==> src/rtl/ucore_pkg.sv <==
// ucore_pkg: shared definitions for the microcode sequencer slice.
//   - UC_* opcode encodings (3-bit) decoded by the sequencer.
//   - Sequencer state encoding (2-bit) and the matching enum type.
//   - cond_sel_w(): width of the condition-select field for a given COND_W.
package ucore_pkg;

    localparam logic [2:0] UC_NEXT   = 3'd0;
    localparam logic [2:0] UC_JUMP   = 3'd1;
    localparam logic [2:0] UC_BRANCH = 3'd2;
    localparam logic [2:0] UC_WAIT   = 3'd3;
    localparam logic [2:0] UC_CALL   = 3'd4;
    localparam logic [2:0] UC_RET    = 3'd5;
    localparam logic [2:0] UC_HALT   = 3'd6;
    localparam logic [2:0] UC_RSVD   = 3'd7;

    localparam logic [1:0] UC_ST_IDLE  = 2'd0;
    localparam logic [1:0] UC_ST_RUN   = 2'd1;
    localparam logic [1:0] UC_ST_HALT  = 2'd2;
    localparam logic [1:0] UC_ST_ERROR = 2'd3;

    typedef enum logic [1:0] {
        ST_IDLE  = UC_ST_IDLE,
        ST_RUN   = UC_ST_RUN,
        ST_HALT  = UC_ST_HALT,
        ST_ERROR = UC_ST_ERROR
    } uc_state_t;

    // Bits needed to index one of cond_w condition flags (cond_w is a power of two).
    function automatic int cond_sel_w(input int cond_w);
        return $clog2(cond_w);
    endfunction

endpackage

==> src/rtl/ucore_call_stack.sv <==
// ucore_call_stack: LIFO of return addresses for CALL/RET.
//   clk, resetn      : clock, asynchronous active-low reset (clears pointer only)
//   push / pop       : push wdata / discard top entry (never both at once)
//   clear            : synchronous pointer clear, wins over push/pop
//   wdata / rdata    : address to push / current top-of-stack
//   full / empty     : pointer at STACK_DEPTH / at zero
module ucore_call_stack #(
    parameter int PC_W        = 8,
    parameter int STACK_DEPTH = 4
) (
    input  logic            clk,
    input  logic            resetn,
    input  logic            push,
    input  logic            pop,
    input  logic            clear,
    input  logic [PC_W-1:0] wdata,
    output logic [PC_W-1:0] rdata,
    output logic            full,
    output logic            empty
);

    localparam int SP_W = $clog2(STACK_DEPTH + 1);
    // Entry index width; kept at least 1 so a single-entry stack still has an index.
    localparam int AW   = (STACK_DEPTH > 1) ? $clog2(STACK_DEPTH) : 1;

    logic [SP_W-1:0] sp_q;
    logic [SP_W-1:0] sp_d;
    logic [PC_W-1:0] mem_q [0:(1 << AW) - 1];
    logic [AW-1:0]   wr_idx_s;
    logic [AW-1:0]   rd_idx_s;

    assign full     = (sp_q == SP_W'(STACK_DEPTH));
    assign empty    = (sp_q == {SP_W{1'b0}});
    assign wr_idx_s = AW'(sp_q);
    assign rd_idx_s = AW'(sp_q - SP_W'(1));
    assign rdata    = mem_q[rd_idx_s];

    // Next stack pointer: clear has priority, push/pop guarded against full/empty.
    always_comb begin
        sp_d = sp_q;
        if (clear) begin
            sp_d = {SP_W{1'b0}};
        end else if (push && !full) begin
            sp_d = sp_q + SP_W'(1);
        end else if (pop && !empty) begin
            sp_d = sp_q - SP_W'(1);
        end else begin
            sp_d = sp_q;
        end
    end

    // Stack pointer register.
    always_ff @(posedge clk or negedge resetn) begin
        if (!resetn) begin
            sp_q <= {SP_W{1'b0}};
        end else begin
            sp_q <= sp_d;
        end
    end

    // Entry storage; contents are don't-care until pushed, so no reset.
    always_ff @(posedge clk) begin
        if (push && !full && !clear) begin
            mem_q[wr_idx_s] <= wdata;
        end
    end

endmodule

==> src/rtl/ucore_sequencer.sv <==
// ucore_sequencer: microcode sequencer stepping a PC through an external async ROM.
//   clk, resetn           : clock, asynchronous active-low reset
//   start                 : launch from RESET_PC when IDLE/HALT/ERROR (ignored in RUN)
//   cond                  : datapath condition flags
//   pc                    : ROM address
//   i_op .. i_ctrl        : fields of the instruction currently at pc
//   ctrl_out              : i_ctrl while in RUN, zero otherwise
//   busy/halted/stack_err : state is RUN / HALT / ERROR
module ucore_sequencer
    import ucore_pkg::*;
#(
    parameter int PC_W        = 8,
    parameter int CTRL_W      = 16,
    parameter int COND_W      = 8,
    parameter int STACK_DEPTH = 4,
    parameter int RESET_PC    = 0
) (
    input  logic                          clk,
    input  logic                          resetn,
    input  logic                          start,
    input  logic [COND_W-1:0]             cond,
    output logic [PC_W-1:0]               pc,
    input  logic [2:0]                    i_op,
    input  logic [cond_sel_w(COND_W)-1:0] i_cond_sel,
    input  logic                          i_cond_inv,
    input  logic [PC_W-1:0]               i_target,
    input  logic [CTRL_W-1:0]             i_ctrl,
    output logic [CTRL_W-1:0]             ctrl_out,
    output logic                          busy,
    output logic                          halted,
    output logic                          stack_err
);

    localparam logic [PC_W-1:0] ENTRY_PC = PC_W'(RESET_PC);

    uc_state_t         state_q;
    uc_state_t         state_d;
    logic [PC_W-1:0]   pc_q;
    logic [PC_W-1:0]   pc_d;
    logic [PC_W-1:0]   pc_inc_s;
    logic [PC_W-1:0]   stk_rdata_s;
    logic [CTRL_W-1:0] ctrl_s;
    logic              cond_s;
    logic              push_s;
    logic              pop_s;
    logic              clear_s;
    logic              full_s;
    logic              empty_s;

    // Wraps modulo 2^PC_W; also used as the pushed return address.
    assign pc_inc_s = pc_q + PC_W'(1);
    assign cond_s   = cond[i_cond_sel] ^ i_cond_inv;

    ucore_call_stack #(
        .PC_W        (PC_W),
        .STACK_DEPTH (STACK_DEPTH)
    ) u_call_stack (
        .clk    (clk),
        .resetn (resetn),
        .push   (push_s),
        .pop    (pop_s),
        .clear  (clear_s),
        .wdata  (pc_inc_s),
        .rdata  (stk_rdata_s),
        .full   (full_s),
        .empty  (empty_s)
    );

    // Next state, next PC, stack controls and control word.
    always_comb begin
        state_d = state_q;
        pc_d    = pc_q;
        push_s  = 1'b0;
        pop_s   = 1'b0;
        clear_s = 1'b0;
        ctrl_s  = {CTRL_W{1'b0}};
        case (state_q)
            ST_RUN: begin
                // The executing instruction's control word is driven even on
                // stall, halt and stack-fault cycles.
                ctrl_s = i_ctrl;
                case (i_op)
                    UC_JUMP:   pc_d = i_target;
                    UC_BRANCH: pc_d = cond_s ? i_target : pc_inc_s;
                    UC_WAIT:   pc_d = cond_s ? pc_inc_s : pc_q;
                    UC_CALL: begin
                        if (full_s) begin
                            state_d = ST_ERROR;
                        end else begin
                            push_s = 1'b1;
                            pc_d   = i_target;
                        end
                    end
                    UC_RET: begin
                        if (empty_s) begin
                            state_d = ST_ERROR;
                        end else begin
                            pop_s = 1'b1;
                            pc_d  = stk_rdata_s;
                        end
                    end
                    UC_HALT:   state_d = ST_HALT;
                    // UC_NEXT and the reserved opcode both step to pc+1.
                    default:   pc_d = pc_inc_s;
                endcase
            end
            default: begin
                if (start) begin
                    state_d = ST_RUN;
                    pc_d    = ENTRY_PC;
                    clear_s = 1'b1;
                end else begin
                    state_d = state_q;
                end
            end
        endcase
    end

    // State and PC registers.
    always_ff @(posedge clk or negedge resetn) begin
        if (!resetn) begin
            state_q <= ST_IDLE;
            pc_q    <= ENTRY_PC;
        end else begin
            state_q <= state_d;
            pc_q    <= pc_d;
        end
    end

    assign pc        = pc_q;
    assign ctrl_out  = ctrl_s;
    assign busy      = (state_q == ST_RUN);
    assign halted    = (state_q == ST_HALT);
    assign stack_err = (state_q == ST_ERROR);

endmodule

==> config.mk <==
export PLATFORM = asap7
export DESIGN_NAME = ucore_sequencer
export DESIGN_NICKNAME = d
export VERILOG_FILES = /design/src/rtl/ucore_pkg.sv /design/src/rtl/ucore_call_stack.sv /design/src/rtl/ucore_sequencer.sv
export SDC_FILE = /design/constraint.sdc
export NUM_CORES = 1
export LEC_CHECK = 0
export ABC_AREA = 1
export BUFFER_PORTS_ARGS = -buffer_cell BUFx2_ASAP7_75t_R
export CELL_PAD_IN_SITES_DETAIL_PLACEMENT = 0
export CELL_PAD_IN_SITES_GLOBAL_PLACEMENT = 2
export CORE_MARGIN = 1
export CORE_UTILIZATION = 36
export CORNER = WC
export DETAILED_ROUTE_END_ITERATION = 8
export GPL_ROUTABILITY_DRIVEN = 0
export MAX_ROUTING_LAYER = M5
export PLACE_DENSITY = 0.81
export SYNTH_ARGS = -nofsm -noshare
export SYNTH_HDL_FRONTEND = slang
export SYNTH_SLANG_ARGS = --single-unit
==> constraint.sdc <==
# times in ps, capacitances in fF
create_clock -name clk -period 470 [get_ports clk]
set_input_delay 23.5 -clock clk [delete_from_list [all_inputs] [get_ports clk]]
set_output_delay 23.5 -clock clk [all_outputs]
set_load 2 [all_outputs]
==> key figures, run 1 <==
Die
  • IO Count: 69
  • Die area: 180 um2
  • Row count: 41
  • Die Width: 13.4 um
  • Chip Height: 13.4 um
  • Core Region: 126 um2
  • Starting density of the core: 37.3%

Global route
  • Grt M2 use: 16.5%
  • Grt M3 use: 14.2%
  • Global-route wire length before repair: 1.61 mm
  • Number of global-route vias before repair: 3,326
  • Largest net degree at the start of global routing: 21
  • Top Usage Layer GRT: M2
  • GRT overflow: 0
  • All-layer global routing usage: 9.19%
  • M4 usage: 1.58%

Setup path
  • Crit. End Element: flip-flop
  • CP max FO: 18
  • Worst Path Arrival: 498 ps
  • CP Launch Type: flip-flop
  • Worst Path Required: 521 ps
  • WS Path Type: reg2reg

Cells and area
  • Multi-input gate area: 28.3 um2
  • Share of post-route cells with drive strength above 1: 33.8%
  • Antenna fix cells: 0
  • Final Util: 44.1%
  • Syn-to-layout area delta: 18.2%
  • Fillers: 677
  • FF/Latch Area: 14.3 um2
  • Final nets: 520

Min path
  • Min-delay worst type: in2reg

Timing
  • Slew HR: 50.6%
  • Setup Skew: 5.23 ps
  • Max frequency: 2240 MHz
  • Hold Vio Cnt, Final: 0
  • Final Max Tran Viols: 0
  • Hold slack: 1.98 ps
  • TNS Setup: 0 ps
  • Setup violators final: 0
  • Slew @ Worst Pin: 158 ps
  • Minimum clock period: 447 ps
  • Tcrit/Tclk final: 95.1%
  • RSZ-0062 raised after global routing: false

Job
  • Maximum capacitance violations: 0

Pwr
  • Leakage: 587 nW
  • Maximum vdd ir drop: 2650 uV
  • Tot Pwr: 0.534 mW
  • Pwr per Cell Area: 9630 nW/um2

CTS
  • H-tree depth: 2
  • Worst-Skew Late Latency: 83 ps
  • Number of buffers created by CTS: 5
  • Clock transition at the registers of the reported paths: 40 ps
  • Number of gates resized after CTS: 0
  • CTS tree: built
  • CTS sink count: 45
  • Clock root buffer: BUFx4
  • Max clock buf depth: 2

Placement
  • Dpl hpwl: 787 um
  • IO Port Bufs: 68

Routing
  • Residual DRC: 0
  • Drt via density: 6.26
  • WL/cell: 1.79 um
  • Post-Route WL: 1.00 mm
  • 1st-pass router iterations: 4
  • Vias post-DR: 3,512
  • DRT iter0 DRCs: 32
  • Post-DRT Antenna Nets: 0

Synthesis
  • Post-synthesis sequential area ratio: 30.4%
  • Syn. warnings: 1
  • Post-synth cell types: 31
  • #FFs+latches synth: 45
  • Most used DFF post-synth: DFFHQNx1
  • Area contributors post-synth: DFFHQNx1 20%, OAI21x1 13%, DFFASRHQNx1 11%
  • Most frequent cell after synthesis: OAI21x1
  • Area of the mapped netlist: 46.9 um2
  • Synth async-reset ratio: 28.9%
  • Avg Cell Area, Syn: 0.122 um2
  • Commonest cells post-synth: 51 x OAI21x1, 49 x NOR2x1, 42 x AO21x1, 42 x INVx1, 32 x DFFHQNx1
  • Top cell type's share of synthesized area: 19.9%
  • Syn Inst Count: 384
  • Post-synth top area cell: DFFHQNx1

Run status
  • Status: complete, no violations
[area by class of cell]
class / count / share of cell area [%]
repair buffers: 93 / 12.3
inverters: 48 / 4.29
well taps: 82 / 4.32
flip-flops and latches: 45 / 25.7
clock inverters: 2 / 0.316
tie cells: 13 / 1.03
clock buffers: 6 / 1.05
multi-input cells: 272 / 51.0
[critical path, cell delays in order (launching register included)]
cell	delay, ps
DFFASRHQNx1	118
INVx2	21
BUFx2	66
AND3x1	57
AND3x1	44
BUFx2	60
OAI21x1	27
OAI21x1	16
[logic make-up (layout without fill, tap and decap cells)]
kind of cell    after synthesis  in the layout  synth area share [%]
xor+xnor                      7              7                  2.40
compound gates              150            150                  35.3
buf+inv                      66            149                  9.18
flops                        45             45                  30.4
other cells                   1             13                0.0933
simple gates                115            115                  22.6
[placed cells by master, fill, tap and decap left out, types with 13 or more instances in the layout]
master       instances
AND3x1              28
AO21x1              42
AOI21x1             19
BUFx2               93
DFFASRHQNx1         13
DFFHQNx1            32
INVx1               42
NAND2x1             18
NOR2x1              49
OA21x2              18
OAI21x1             51
TIEHIx1             13
[flip-flops by register name, indices dropped and copies added (netlist names)]
name,flops
pc,8
u_call_stack.mem_q,32
u_call_stack.sp_q,3
state_q,2
[power by group]
part	switching (mW)	internal, mW
Clock	0.0301	0.0185
Combinational	0.162	0.137
Sequential	0.0301	0.156
[per-stage QoR]
stage / std cells / setup WS (ps) / cell area, um2
3_5_place_dp: 542 / 30.3 / 53.8
3_3_place_gp: 542 / 34.2 / 53.8
2_1_floorplan: 396 / 23.8 / 47.4
6_report: 561 / 23.0 / 55.4
4_1_cts: 561 / 26.2 / 55.4
5_1_grt: 561 / 8.82 / 55.4
[path summary, 6_finish.rpt]
path	startpoint	endpoint	slack, ps	cells past startpoint
setup / recovery	state_q[0]	pc[4]	23	7
hold / removal	i_target[1]	pc[1]	2	5
setup reg to reg	state_q[0]	pc[4]	23	7
hold reg to reg	u_call_stack.mem_q[0][3]	u_call_stack.mem_q[0][3]	107	2
max in group asynchronous	resetn	pc[5]	426	4
min in group asynchronous	resetn	u_call_stack.sp_q[2]	11	4
[per-layer routing]
metal / wire (um) / vias up
M1: - / 1457
M2: 431 / 1914
M3: 483 / 114
M4: 59 / 27
M5: 27 / 0
M6: 0 / 0
M7: 0 / -
[what timing repair did]
item | in CTS | in global routing
hold buffers | 11 | 0
setup buffers | 0 | 0
hold endpoints to repair | 21 | 0
(Power assumes the default switching activity.)
==> run 2: changes to the inputs <==
Clock period 470 ps to 445 ps, I/O delays scaled along.
==> run 2 against run 1 <==
Worst hold slack improved by 5.5 ps. Flip-flop and latch count unchanged. Routed wire length up 1.7%. Die area is the same.
==> key figures, run 2 (synthesis results as in run 1) <==
Setup path
  • Crit path cell chain: INVx2, AND2x2, BUFx2, NOR2x2, AOI21x1, OAI21x1, OAI21x1
  • WS Path Type: reg2reg
  • Worst Path Arrival: 473 ps (-26 ps)
  • CP Launch Type: flip-flop
  • CP max FO: 10 (-8)
  • Slowest stage delay, CP: 107 ps (-11 ps)
  • Crit. End Element: flip-flop
  • Crit path top cell by count: OAI21x1
  • Worst Path Required: 497 ps (-24 ps)
  • Worst path slowest cell: DFFASRHQNx1

Routing
  • Residual DRC: 0 (unchanged)
  • Drt via density: 6.25 (-0.23%)
  • Post-Route WL: 1.02 mm (+1.7%)
  • 1st-pass router iterations: 3 (-1)
  • Vias post-DR: 3,535 (+0.65%)
  • WL/cell: 1.80 um (+0.80%)
  • Post-DRT Antenna Nets: 0 (unchanged)
  • DRT iter0 DRCs: 57 (+78%)

Timing
  • TNS Setup: 0 ps (unchanged)
  • Setup Skew: 5.75 ps (+0.513 ps)
  • Final Max Tran Viols: 0 (unchanged)
  • Setup violators final: 0 (unchanged)
  • Hold Vio Cnt, Final: 0 (unchanged)
  • Final WS setup: 24.9 ps (+1.85 ps)
  • Slew @ Worst Pin: 155 ps (-3.40 ps)
  • Slew HR: 51.7% (+1.1 points)
  • RSZ-0062 raised after global routing: false
  • Max frequency: 2380 MHz (+6.4%)
  • Minimum clock period: 420 ps (-26.8 ps)
  • Tcrit/Tclk final: 94.4% (-0.69 points)

Job
  • Maximum capacitance violations: 0 (unchanged)

Global route
  • M4 usage: 1.85% (+0.27 points)
  • Grt M2 use: 17.6% (+1.1 points)
  • Grt M3 use: 14.0% (-0.21 points)
  • Top Usage Layer GRT: M2
  • Number of global-route vias before repair: 3,376 (+1.5%)
  • Global-route wire length before repair: 1.67 mm (+3.4%)
  • All-layer global routing usage: 9.40% (+0.21 points)
  • Largest net degree at the start of global routing: 21 (unchanged)
  • GRT overflow: 0 (unchanged)

Die
  • Die Width: 13.4 um (unchanged)
  • Row count: 41 (unchanged)
  • Core Region: 126 um2 (unchanged)
  • Die area: 180 um2 (unchanged)
  • Starting density of the core: 37.3% (unchanged)
  • Chip Height: 13.4 um (unchanged)
  • IO Count: 69 (unchanged)

CTS
  • Clock root buffer: BUFx4
  • Clock transition at the registers of the reported paths: 42 ps (+2 ps)
  • Number of buffers created by CTS: 5 (unchanged)
  • Post-CTS setup buffer count: 0 (unchanged)
  • H-tree depth: 2 (unchanged)
  • Worst-Skew Late Latency: 84 ps (about the same)
  • CTS sink count: 45 (unchanged)
  • Number of gates resized after CTS: 0 (unchanged)
  • Max clock buf depth: 2 (unchanged)
  • CTS tree: built

Pwr
  • Leakage: 617 nW (+5.1%)
  • Internal Pwr Total: 0.364 mW (+17%)
  • Pwr per Cell Area: 10,600 nW/um2 (+10%)
  • Clock share of power: 14.2% (+5.1 points)
  • Sequential share of power: 32.6% (-2.3 points)
  • Sw Pwr: 0.236 mW (+6.5%)
  • Switch share: 39.3% (-2.3 points)
  • Maximum vdd ir drop: 2860 uV (+8.1%)
  • Logic pwr share: 53.2% (-2.8 points)

Cells and area
  • Commonest non-fill, non-tap cell in the layout: BUFx2
  • Syn-to-layout area delta: 20.7%
  • Reg with most FFs: u_call_stack.mem_q
  • Final nets: 525 (+0.96%)
  • Max FFs per register: 32 (unchanged)
  • Most frequent cells in the layout: 92 x BUFx2, 51 x OAI21x1, 49 x NOR2x1
  • Share of post-route cells with drive strength above 1: 34.5% (+0.68 points)
  • Antenna fix cells: 0 (unchanged)

Run status
  • Status: complete, no violations

Placement
  • Dpl hpwl: 794 um (+0.84%)
  • IO Port Bufs: 68 (unchanged)
  • Dpl ws: 23.5 ps (-6.80 ps)

Min path
  • Min-delay worst type: in2async
## run 2: cell count changes in the layout (fill, tap and decap cells not counted), sizes merged
cell / delta
BUF: +7
INV: -2
## run 2: layer usage
| layer | vias to the layer above | routed length [um] |
|---|---|---|
| M1 | 1467 | - |
| M3 | 127 | 476 |
| M7 | - | 0 |
| M2 | 1928 | 459 |
| M5 | 0 | 17 |
| M6 | 0 | 0 |
| M4 | 13 | 64 |
## run 2: through the flow
stage / util (%) / cells / instance area (um2) / total power, mW / hold WS, ps
2_1_floorplan: - / 396 / 47.4 / 0.459 / -6.00
6_report: 45.1 / 566 / 56.6 / 0.602 / 7.45
5_1_grt: 45.1 / 566 / 56.6 / 0.629 / 7.69
4_1_cts: 45.1 / 566 / 56.6 / 0.607 / 6.55
3_5_place_dp: 43.2 / 546 / 54.2 / 0.521 / 40.8
3_3_place_gp: 43.2 / 546 / 54.2 / 0.520 / 38.9
## run 2: path summary, 6_finish.rpt
check                      cells after the start                startpoint  slack [ps]                        to
max                                            7                state_q[0]          25                     pc[6]
min in group clk                               5                     start           9                state_q[1]
max reg2reg                                    7                state_q[0]          25                     pc[6]
min reg2reg                                    2  u_call_stack.mem_q[3][4]         107  u_call_stack.mem_q[3][4]
min                                            4                    resetn           7      u_call_stack.sp_q[0]
max in group asynchronous                      4                    resetn         402                     pc[5]
## run 2: repair_timing
action	4_1_cts	5_1_grt
hold endpoints to repair	22	0
setup endpoints to repair	0	0
hold buffers	12	0
## run 2: final cells by class
class                   instances  area (um2)
flip-flops and latches         45        14.3
well taps                      82        2.39
fillers                       692        69.0
clock buffers                   8        1.46
repair buffers                 98        7.25
tie cells                      13       0.569
multi-input cells             272        28.3
inverters                      48        2.38
## run 2: power by group through the flow
stage	Clock, mW	Sequential (mW)	Combinational, mW
final	0.0855	0.196	0.320
after global routing	0.0899	0.199	0.340
after CTS	0.0870	0.196	0.323
after detailed placement	0	0.200	0.321
after global placement	0	0.200	0.320
after floorplan	0	0.197	0.262
## run 2: worst max-delay path: cells and delay by family, from the launching register on
kind | cells | cell delay [ps]
AO/OA/AOI/OAI | 3 | 126
flip-flops | 1 | 107
buffers and inverters | 2 | 74
AND/OR/NAND/NOR | 2 | 79
==> run 3: changes to the inputs <==
Settings changed: GPL_TIMING_DRIVEN set to 0.
==> run 3 against run 2 <==
Via count decreased by 0.85%. Non-clock buffer count increased by 1. Cell count is 0.18% higher. Die area stayed put. Clock skew about the same. Sequential power about the same. Critical path type unchanged. Critical endpoint is now pc[7].
==> key figures, run 3 (synthesis results as in run 1) <==
Global route
  • Number of global-route vias before repair: 3,401 (+0.74%)
  • Largest net degree at the start of global routing: 17 (-19%)
  • All-layer global routing usage: 9.33% (-0.068 points)
  • Global-route wire length before repair: 1.65 mm (-0.78%)
  • GRT overflow: 0 (unchanged)

Cells and area
  • Most frequent cells in the layout: 89 x BUFx2, 51 x OAI21x1, 47 x NOR2x1
  • Final nets: 526 (+0.19%)
  • Syn-to-layout area delta: 22.4%
  • Reg with most FFs: u_call_stack.mem_q
  • Share of post-route cells with drive strength above 1: 35.1% (+0.55 points)
  • Commonest non-fill, non-tap cell in the layout: BUFx2
  • Max FFs per register: 32 (unchanged)
  • Non-filler cells, final: 567 (+0.18%)
  • Antenna fix cells: 0 (unchanged)
  • Design Area, Final: 57.4 um2 (+1.4%)

Pwr
  • Sw Pwr: 0.240 mW (+1.4%)
  • Sequential share of power: 32.6% (about the same)
  • Clock share of power: 12.7% (-1.5 points)
  • Maximum vdd ir drop: 2930 uV (+2.2%)
  • Logic pwr share: 54.8% (+1.6 points)
  • Internal Pwr Total: 0.362 mW (-0.64%)
  • Leakage: 641 nW (+3.8%)
  • Pwr per Cell Area: 10,500 nW/um2 (-1.2%)
  • Switch share: 39.8% (+0.49 points)

Job
  • Maximum capacitance violations: 0 (unchanged)

CTS
  • CTS sink count: 45 (unchanged)
  • Clock root buffer: BUFx4
  • CTS tree: built
  • Number of buffers created by CTS: 5 (unchanged)
  • Clock transition at the registers of the reported paths: 43 ps (+2 ps)
  • Max clock buf depth: 2 (unchanged)
  • H-tree depth: 2 (unchanged)
  • Worst-Skew Late Latency: 85 ps (about the same)

Die
  • Chip Height: 13.4 um (unchanged)
  • IO Count: 69 (unchanged)
  • Starting density of the core: 37.3% (unchanged)
  • Core Region: 126 um2 (unchanged)
  • Die Width: 13.4 um (unchanged)
  • Die area: 180 um2 (unchanged)
  • Row count: 41 (unchanged)

Routing
  • M2 WL: 447 um (-2.6%)
  • Wire length on M4: 62 um (-3.1%)
  • Post-DRT Antenna Nets: 0 (unchanged)
  • Drt via density: 6.18 (-1.0%)
  • Wire length on M3: 480 um (+0.84%)
  • Residual DRC: 0 (unchanged)
  • WL/cell: 1.78 um (-1.1%)
  • 1st-pass router iterations: 2 (-1)
  • Post-Route WL: 1.01 mm (-0.88%)
  • Uppermost routed layer: M5
  • DRT iter0 DRCs: 47 (-18%)
  • Vias post-DR: 3,505 (-0.85%)

Timing
  • Hold Vio Cnt, Final: 0 (unchanged)
  • Max frequency: 2350 MHz (-1.3%)
  • Tcrit/Tclk final: 95.7% (+1.3 points)
  • Slew HR: 50.8% (-0.86 points)
  • Setup Skew: 5.73 ps (-0.0169 ps)
  • Setup violators final: 0 (unchanged)
  • Final Max Tran Viols: 0 (unchanged)
  • Minimum clock period: 426 ps (+5.56 ps)
  • RSZ-0062 raised after global routing: false
  • Slew @ Worst Pin: 157 ps (+2.74 ps)

Run status
  • Status: complete, no violations

Placement
  • Dpl hpwl: 807 um (+1.7%)
  • Inst Count DP: 544 (-0.37%)
  • Placed Area: 54.6 um2 (+0.70%)
  • IO Port Bufs: 66 (-2.9%)

Setup path
  • Slowest stage delay, CP: 118 ps (+11 ps)
  • Crit path cell chain: BUFx2, NOR2x1, INVx1, OA22x2, NAND2x1, AO21x1, OAI21x1, OAI21x1
  • CP Launch Type: flip-flop
  • Worst Path Arrival: 478 ps (+5 ps)
  • Worst Path Required: 497 ps (about the same)
  • Worst Path Buf+Inv: 2 (unchanged)
  • CP max FO: 10 (unchanged)
  • Delay-heaviest family, CP: compound AO/OA/AOI/OAI gates
  • Crit. End Element: flip-flop
  • WS Path Type: reg2reg
  • Worst path slowest cell: DFFASRHQNx1
  • Crit path top cell by count: OAI21x1

Min path
  • Min-delay worst type: in2async
[run 3: area by class of cell]
cell class	count	area (um2)
Fill cell	678	68.2
Multi-Input combinational cell	272	28.5
Sequential cell	45	14.3
Timing Repair Buffer	83	6.12
Tap cell	82	2.39
Inverter	48	2.38
Buffer	16	1.88
Clock buffer	7	1.15
Tie cell	13	0.569
Clock inverter	1	0.117
[run 3: power by group through the flow]
stage	Combinational (mW)	Sequential (mW)	Clock, mW
2_1_floorplan	0.262	0.197	0
6_report	0.330	0.196	0.0763
4_1_cts	0.325	0.197	0.0777
3_3_place_gp	0.320	0.200	0
5_1_grt	0.349	0.200	0.0806
3_5_place_dp	0.321	0.201	0
[run 3: layer usage]
layer,vias up,global-route usage [%]
M7,-,-
M6,0,-
M5,0,1.72
M4,16,1.76
M3,136,14.2
M2,1884,17.1
M1,1469,-
[run 3: worst reg2reg max path, stage by stage, from the launching register on]
cell	delay [ps]
DFFASRHQNx1	118
BUFx2	46
NOR2x1	20
INVx1	54
OA22x2	63
NAND2x1	18
AO21x1	34
OAI21x1	20
OAI21x1	21
[run 3: final timing paths]
| path | start | to | slack (ps) | depth (start not counted) |
|---|---|---|---|---|
| worst max-delay path | u_call_stack.sp_q[1] | pc[7] | 19 | 8 |
| worst min-delay path | resetn | state_q[1] | 7 | 4 |
| worst max register to register | u_call_stack.sp_q[1] | pc[7] | 19 | 8 |
| worst min register to register | u_call_stack.mem_q[3][1] | u_call_stack.mem_q[3][1] | 106 | 2 |
| max in group asynchronous | resetn | pc[5] | 404 | 4 |
| min in group clk | start | state_q[1] | 9 | 5 |
[run 3: timing repair]
item | in CTS | in global routing
gates resized for setup | 2 | 6
endpoints found under the hold margin | 22 | 0
pin swaps | 0 | 1
hold buffers | 12 | 0
setup buffers | 1 | 4
endpoints found under the setup margin | 36 | 25
[run 3: through the flow]
| stage | utilization (%) | hold slack (ps) | worst slack, ps | TNS, ps | total power [mW] |
|---|---|---|---|---|---|
| after floorplan | - | -6.00 | 9.22 | 0 | 0.459 |
| after global placement | 43.5 | 39.8 | -24.3 | -504 | 0.520 |
| after detailed placement | 43.5 | 39.6 | -25.1 | -508 | 0.521 |
| after CTS | 45.2 | 5.40 | 6.63 | 0 | 0.599 |
| after global routing | 45.7 | 5.28 | 0.560 | 0 | 0.629 |
| final | 45.7 | 6.75 | 19.3 | 0 | 0.603 |
